File: config.mk
export PLATFORM = asap7
export DESIGN_NAME = frame_plotter
export DESIGN_NICKNAME = d
export VERILOG_FILES = /design/src/rtl/frame_plotter.sv
export SDC_FILE = /design/constraint.sdc
export NUM_CORES = 2
export LEC_CHECK = 0
export BUFFER_PORTS_ARGS = -buffer_cell BUFx2_ASAP7_75t_R
export CAP_MARGIN = 20
export CORE_ASPECT_RATIO = 1.5
export CORE_MARGIN = 2
export CORE_UTILIZATION = 25
export CORNER = BC
export DETAILED_ROUTE_END_ITERATION = 10
export SETUP_SLACK_MARGIN = 50.0
export SLEW_MARGIN = 20
export SYNTH_ARGS = -nofsm -noshare
export SYNTH_HDL_FRONTEND = slang
export SYNTH_SLANG_ARGS = --single-unit
File: constraint.sdc
# times in ps, capacitances in fF
create_clock -name _clock -period 313 [get_ports _clock]
set_clock_uncertainty 5 [all_clocks]
set_input_delay 62.6 -clock _clock [delete_from_list [all_inputs] [get_ports _clock]]
set_output_delay 62.6 -clock _clock [all_outputs]
set_load 5 [all_outputs]
File: src/rtl/frame_plotter.sv
// Point-stream sink: plots signed (x,y) points into a 1-bpp framebuffer and keeps plot/clip/dup statistics.
// Define FRAME_PLOTTER_DUP_COUNT_EN to enable counting of points that land on already-set pixels.
module frame_plotter #(
  parameter int WIDTH   = 64,
  parameter int HEIGHT  = 32,
  parameter int COUNT_W = 16
) (
  input  logic                      _clock,
  input  logic                      _reset_n,
  input  logic                      _clear,
  input  logic [31:0]               _in0,
  input  logic [31:0]               _in1,
  input  logic                      _valid,
  output logic                      _ready,
  input  logic                      _src_done,
  input  logic [$clog2(WIDTH)-1:0]  _rd_x,
  input  logic [$clog2(HEIGHT)-1:0] _rd_y,
  output logic                      _rd_data,
  output logic [COUNT_W-1:0]        _plot_count,
  output logic [COUNT_W-1:0]        _clip_count,
  output logic [COUNT_W-1:0]        _dup_count,
  output logic                      _busy,
  output logic                      _finished
);
  localparam int XW = $clog2(WIDTH);
  localparam int YW = $clog2(HEIGHT);
  localparam logic signed [31:0] W_LIM = 32'(WIDTH);
  localparam logic signed [31:0] H_LIM = 32'(HEIGHT);

  typedef enum logic [1:0] {CLEAR, RUN, DONE} state_t;
  typedef struct packed {
    logic signed [31:0] x;
    logic signed [31:0] y;
  } point_t;

  state_t          state, state_nxt;
  logic [YW-1:0]   row, row_nxt;
  logic [WIDTH-1:0] fb [HEIGHT];
  point_t          pt;
  logic            in_bounds, accept, plot_hit, clip_hit;
  logic [XW-1:0]   xi;
  logic [YW-1:0]   yi;

  function automatic logic [COUNT_W-1:0] sat_inc(input logic [COUNT_W-1:0] v);
    return (&v) ? v : v + COUNT_W'(1);
  endfunction

  assign pt.x = _in0;
  assign pt.y = _in1;
  assign xi   = pt.x[XW-1:0];
  assign yi   = pt.y[YW-1:0];

  // full 32-bit signed bounds test; low bits are only used once the point is known in range
  assign in_bounds = !pt.x[31] && (pt.x < W_LIM) && !pt.y[31] && (pt.y < H_LIM);
  assign accept    = (state == RUN) && _valid && !_clear;
  assign plot_hit  = accept && in_bounds;
  assign clip_hit  = accept && !in_bounds;

  assign _ready    = (state == RUN);
  assign _busy     = (state == CLEAR);
  assign _finished = (state == DONE);

  always_comb begin
    state_nxt = state;
    row_nxt   = row;
    case (state)
      CLEAR: begin
        row_nxt = row + YW'(1);
        if (row == YW'(HEIGHT - 1)) state_nxt = RUN;
      end
      RUN:     if (_src_done && !_valid) state_nxt = DONE;
      DONE:    state_nxt = DONE;
      default: state_nxt = CLEAR;
    endcase
    if (_clear) begin
      state_nxt = CLEAR;
      row_nxt   = '0;
    end
  end

  always_ff @(posedge _clock or negedge _reset_n) begin
    if (!_reset_n) begin
      state <= CLEAR;
      row   <= '0;
    end else begin
      state <= state_nxt;
      row   <= row_nxt;
    end
  end

  // framebuffer has no reset; the CLEAR sweep defines its contents
  always_ff @(posedge _clock) begin
    if (state == CLEAR) fb[row] <= '0;
    else if (plot_hit)  fb[yi][xi] <= 1'b1;
  end

  always_ff @(posedge _clock or negedge _reset_n) begin
    if (!_reset_n) _rd_data <= 1'b0;
    else           _rd_data <= fb[_rd_y][_rd_x];
  end

  always_ff @(posedge _clock or negedge _reset_n) begin
    if (!_reset_n) begin
      _plot_count <= '0;
      _clip_count <= '0;
    end else if (_clear || state == CLEAR) begin
      _plot_count <= '0;
      _clip_count <= '0;
    end else begin
      if (plot_hit) _plot_count <= sat_inc(_plot_count);
      if (clip_hit) _clip_count <= sat_inc(_clip_count);
    end
  end

`ifdef FRAME_PLOTTER_DUP_COUNT_EN
  logic dup_hit;
  assign dup_hit = plot_hit && fb[yi][xi];

  always_ff @(posedge _clock or negedge _reset_n) begin
    if (!_reset_n)                     _dup_count <= '0;
    else if (_clear || state == CLEAR) _dup_count <= '0;
    else if (dup_hit)                  _dup_count <= sat_inc(_dup_count);
  end
`else
  assign _dup_count = '0;
`endif

endmodule

; ---- Word-level counts from Yosys, hierarchy flattened
; Memories as Yosys holds them, arrays and structs flattened.
; Cells that the tools add are included.
[word_totals]
wordCells = 70
regBits = 40
output_inout_bits = 52
mem_count = 1
ramBits = 2048
input_bits = 80
[memory_table]
columns = memory, depth, word_bits, read_ports, rd_clocked_by_memory_dff, wr, line
row1 = fb, 32, 64, 1, 0, 1, 38  ; logic [WIDTH-1:0] fb [HEIGHT];
[classes]
n_addsub = 3
magnitude_cmp = 5
n_mux = 24
reduce_logical = 25
eq_ne = 7
[op_table]
columns = cell, count
row1 = $mux W64, 3
row2 = $mux W16, 6
row3 = $reduce_or A64 Y1, 1
row4 = $add A16 B1 Y16 const B, 2
row5 = $lt A32 B7 Y1 const B, 1
row6 = $lt A32 B8 Y1 const B, 1
row7 = $reduce_and A16 Y1, 2
row8 = $mux W5, 3
row9 = $lt A6 B7 Y1 const B, 2
row10 = $logic_and A1 B1 Y1, 9
row11 = $bmux W1 S6, 1
row12 = $demux W1 S6, 1
row13 = $ge A6 B1 Y1 const B, 1
row14 = $mux W1, 6
row15 = $mux W2, 3
row16 = $ne A3 B2 Y1 const B, 2
row17 = $pmux W2 S3, 1
row18 = $reduce_and A2 Y1, 3
row19 = $reduce_bool A2 Y1, 3
row20 = $add A5 B1 Y5 const B, 1
row21 = $eq A5 B5 Y1 const B, 1
row22 = $logic_not A1 Y1, 5
row23 = $ne A2 B2 Y1 const B, 2
row24 = $eq A2 B1 Y1 const B, 1
row25 = other kinds (3), 3

; ---- Depth between registers and ports, before layout
[depth]
depth_word = 10
ltp_mapped = 13
depth_no_buf = 10

; ---- Least setup slack after synthesis
; No wires, ideal clock.
[synth_timing]
path_kind = in2reg
start = input _in1[27]
end = register _plot_count[13]
t_arrival_ps = 319.9
cell_stages = 11
path_buffers = 1
setup_slack_ps = -26.7
setup_time_ps = 14.8
cell_sequence = OR4x1 > OR5x1 > NOR3x1 > AND3x4 > BUFx12f > NAND2x2 > OR3x2 > OR4x2 > OR5x1 > NAND2x1 > OA211x2
[synth_via]
elab_chain_len = 5
[synth_rtl]
columns = item, line
row1 = from (decl), 12  ; input logic [31:0] _in1,
row2 = $lt A32 B7 Y1, 54  ; assign in_bounds = !pt.x[31] && (pt.x < W_LIM) && !pt.y[31] && (pt.y < H_LIM);
row3 = $logic_and A1 B1 Y1, 54
row4 = $logic_and A1 B1 Y1, 56  ; assign plot_hit = accept && in_bounds;
row5 = $reduce_bool A2 Y1 (no source line), -
row6 = $reduce_and A2 Y1 (no source line), -
row7 = to (signal assigned), 110  ; if (plot_hit) _plot_count <= sat_inc(_plot_count);
row8 = to (decl), 19  ; output logic [COUNT_W-1:0] _plot_count,
; No other way between the ends.
; A chain may end at the register's enable or synchronous reset.

; ---- Worst setup path in the final report
[layout_timing]
start = register state[1]
end = memory fb[26][57]
[layout_via]
elab_chain_len = 9
word_cells_on_any_way = 14
classes_between = eq/ne (1) / mux (8) / reduce/logical (5)
[layout_rtl]
columns = item, line
row1 = from (decl), 36  ; state_t state, state_nxt;
row2 = from (signal assigned), 86  ; state <= state_nxt;
row3 = $eq A2 B1 Y1, 55  ; assign accept = (state == RUN) && _valid && !_clear;
row4 = $logic_and A1 B1 Y1 (2 in a row), 55
row5 = $logic_and A1 B1 Y1, 56
row6 = $mux W1, 94  ; else if (plot_hit) fb[yi][xi] <= 1'b1;
row7 = $mux W1, 93  ; if (state == CLEAR) fb[row] <= '0;
row8 = $mux W64 (implied by the code), 94
row9 = $reduce_or A64 Y1 (no source line), -
row10 = $mux W64 (no source line) or $mux W5 (tied branches), -
row11 = to (decl), 38
; Several ways; a longest one is shown, not always the timed one.

==> metrics <==
combined area of the multi-input logic cells=766 µm²; final critical-path setup slack=-24.2 ps; CTS sink cnt=2,088; synthesis warning total=1; number of H-tree levels=3; cell leakage power=1370 nW; normalized max-slew margin=33.5%; number of cells traversed by the worst register-to-register path=13; routed via count=117,000; Fmax=2.97 GHz; min Tclk post-route=337 ps; maximum number of pins on one net before global-route repair=57; PwrDens=15,000 mW/mm²; maximum ir drop on the vdd rail=13.0 mV; antenna violation net count after detailed routing=0; proportion of layout cells with a drive suffix above 1=48.2%; placeable core region=0.00587 mm²; biggest fanout along the worst timing path=8; worst setup path startpoint=state[1]; Reg area=612 µm²; setup TNS=-8107 ps; # Max-Cap Violations=0; launch instance of the worst register-to-register path=state[1]; CTS tree=built; failing checks=setup timing; worst min path class=flip-flop to flip-flop; kind of capture point of the worst setup path=flip-flop; cell row count=347; clock-pin slew reported for the worst setup and hold paths after clock tree synthesis=16 ps; overall die area=0.00654 mm²; critical path class=flip-flop to flip-flop; Layout area overhead=18.0%; gpl congestion=0.645; Post-Layout Inst Area=0.00174 mm²; category of the worst setup path launch point=flip-flop; syn_area_per_cell=0.132 µm²; DR vias/cell=8.80; final-report max-slew violation count=0; Slowest cell on crit path=DFFASRHQNx1_ASAP7_75t_R; number of top-level pins=132; end point of the critical path=fb[26][57]; overflow left after global routing=0; number of diodes=0; proportion of synthesized chip area in sequential cells=41.5%; TritonCTS Buffers=96; post-synthesis register bit count=2,088; cells along the critical path=BUFx3 > AND4x2 > AND3x4 > BUFx6f > AND3x4 > AO21x1 > AND2x4 > BUFx6f > AND3x4 > BUFx12f > BUFx12f > BUFx6f > NOR2x1; cell at the root of the clock tree=BUFx24_ASAP7_75t_R; DIE HEIGHT=98.1 µm; number of inserted filler cells in the final layout=25,100; drt pass-1 iters=6; HPWL after detailed placement=40,900 µm; layout net count=12,300; post-synthesis cell type count=48; number of buffers on the longest clock path=3; wire length per cell after detailed routing=4.29 µm; Cell Area, Synth=0.00147 mm²; Total Power Consumption=26.1 mW; largest stage delay on the critical path=44 ps; first-pass GRT wire length=74,600 µm; capture instance of the worst register-to-register path=fb[26][57]; starting density of the core=25.1%; IO Port Bufs=115; total of endpoints with negative setup slack in the final report=1,219; Detailed Route WL=57,200 µm; final period utilization=108%; die width=66.7 µm; RSZ-0062 raised after global routing=yes; final hold violation count=0; number of global-route vias before repair=97,900; arrival time at the worst endpoint=433 ps; run status=finished with violations; global-route usage over all layers=9.82%; R2R setup slack=-24 ps; Crit path required time=408 ps; Synth Instances=11,100; clock insertion delay at the later pin of the skew report=114 ps; measured slew at the worst slew-check pin=213 ps; DRC violation count after routing=0; Placement Cell Area=0.00160 mm²; DR iter-0 viols=2,347
## critical path: cells and delay by family (launching register included)
kind,cells,cell delay [ps]
simple gates,6,136
buf+inv,6,99
flops,1,44
compound gates,1,13
## per-layer routing
metal	wire length (µm)	vias up	GRT usage [%]
M1	-	39700	-
M2	17600	67700	19.5
M3	30000	8796	21.9
M4	6250	1115	2.29
M5	3170	41	3.52
M6	58	11	0.0572
M7	65	-	0.0933
## kinds of logic (layout without fill, tap and decap cells)
| logic type | after synthesis | count (layout) | synth area share (%) |
|---|---|---|---|
| AND/OR/NAND/NOR | 3824 | 3825 | 23.7 |
| AO/OA/AOI/OAI | 3637 | 3638 | 27.1 |
| flip-flops | 2088 | 2088 | 41.5 |
| buffers and inverters | 1569 | 2665 | 7.50 |
| XOR/XNOR | 12 | 12 | 0.131 |
| other | 2 | 56 | 0.00593 |
## cell usage in the layout (no fill, tap or decap), types with 22 or more instances in the layout
cell type and instances:
OR3x1_ASAP7_75t_R 239, DFFHQNx1_ASAP7_75t_R 2048, BUFx12_ASAP7_75t_R 22, BUFx12f_ASAP7_75t_R 202
BUFx4_ASAP7_75t_R 23, NOR2x1_ASAP7_75t_R 1534, BUFx3_ASAP7_75t_R 834, OA21x2_ASAP7_75t_R 1950
BUFx4f_ASAP7_75t_R 38, BUFx24_ASAP7_75t_R 105, NAND2x2_ASAP7_75t_R 24, TIEHIx1_ASAP7_75t_R 40
DFFASRHQNx1_ASAP7_75t_R 40, OA211x2_ASAP7_75t_R 614, NOR2x2_ASAP7_75t_R 373, AO21x1_ASAP7_75t_R 491
AO221x1_ASAP7_75t_R 51, BUFx2_ASAP7_75t_R 216, AND2x2_ASAP7_75t_R 236, OR2x2_ASAP7_75t_R 327
NAND2x1_ASAP7_75t_R 823, OAI21x1_ASAP7_75t_R 153, AO32x1_ASAP7_75t_R 33, OA33x2_ASAP7_75t_R 60
INVx1_ASAP7_75t_R 476, AO33x2_ASAP7_75t_R 54, OR4x1_ASAP7_75t_R 125, AND3x1_ASAP7_75t_R 66
BUFx6f_ASAP7_75t_R 714, AOI211x1_ASAP7_75t_R 187
## synth_stat cells (all sizes together)
cell type  count  area, µm²
DFFHQN      2048        597
OA221         18       4.20
NAND3          1      0.160
XNOR2         12       1.94
NAND2        847       74.7
AO211          5       1.17
AO21         497       43.5
AOI211       187       32.7
OR2          340       29.9
NOR2        1907        178
OA33          60       8.75
AO22           2      0.262
NOR3           2      0.321
AND5           2      0.233
AND2         243       21.5
TIELO          1     0.0437
AO221         51       7.44
AND3          80       7.12
AOI21         10       1.17
INV          482       21.1
AO33          54       7.87
OR4          127       13.0
BUF         1087       89.5
OA21        1949        199
AO222          3      0.525
OR5           12       1.40
OR3          247       21.6
AOI221         1      0.204
DFFASRHQN     40       15.2
OAI21        153       17.8
AND4          16       1.63
AO32          33       3.85
TIEHI          1     0.0437
OA211        614       71.6
## registers in the layout (all words and copies together), names as in the netlist
| register | flops |
|---|---|
| _rd_data | 1 |
| _plot_count | 16 |
| fb | 2048 |
| state | 2 |
| _clip_count | 16 |
| row | 5 |
## layout make-up
type / count / share of cell area [%]
Multi-Input combinational cell: 7475 / 44.0
Sequential cell: 2088 / 35.2
Timing Repair Buffer: 2004 / 14.4
Clock buffer: 153 / 3.08
Tap cell: 1043 / 1.75
Inverter: 482 / 1.22
Clock inverter: 26 / 0.198
Tie cell: 56 / 0.141
## metrics by stage
| stage | hold WS [ps] | utilization (%) | std cells | setup slack, ps |
|---|---|---|---|---|
| after CTS | 0.399 | 29.2 | 13200 | -43.2 |
| final | 37.5 | 29.7 | 13300 | -24.2 |
| after global placement | 37.7 | 27.2 | 12700 | -114 |
| after global routing | 34.1 | 29.7 | 13300 | -24.2 |
| after detailed placement | 37.9 | 27.2 | 12700 | -113 |
| after floorplan | 35.2 | - | 11200 | -17.4 |
## repair_timing
| action | CTS | global route |
|---|---|---|
| hold buffers | 84 | 0 |
| resized for setup | 521 | 242 |
| setup endpoints to repair | 2110 | 2115 |
| gates cloned | 50 | 38 |
| setup buffers | 173 | 96 |
| pin swaps | 218 | 174 |
| endpoints found under the hold margin | 317 | 0 |
## where the power goes
| group | internal (mW) | switching (mW) |
|---|---|---|
| sequential | 11.7 | 0.663 |
| clock | 5.20 | 3.82 |
| combinational | 2.59 | 2.12 |
## how the worst min path moves through the flow
| stage | depth (start not counted) | to | from | slack [ps] |
|---|---|---|---|---|
| after floorplan | 1 | _plot_count[15] | _plot_count[15] | 35 |
| after global placement | 1 | _plot_count[15] | _plot_count[15] | 38 |
| after detailed placement | 1 | _plot_count[15] | _plot_count[15] | 38 |
| after CTS | 10 | state[1] | _valid | 0.4 |
| after global routing | 10 | row[0] | _reset_n | 34 |
| final | 1 | _plot_count[15] | _plot_count[15] | 37 |
No activity file was read; power rests on OpenSTA's default activity.
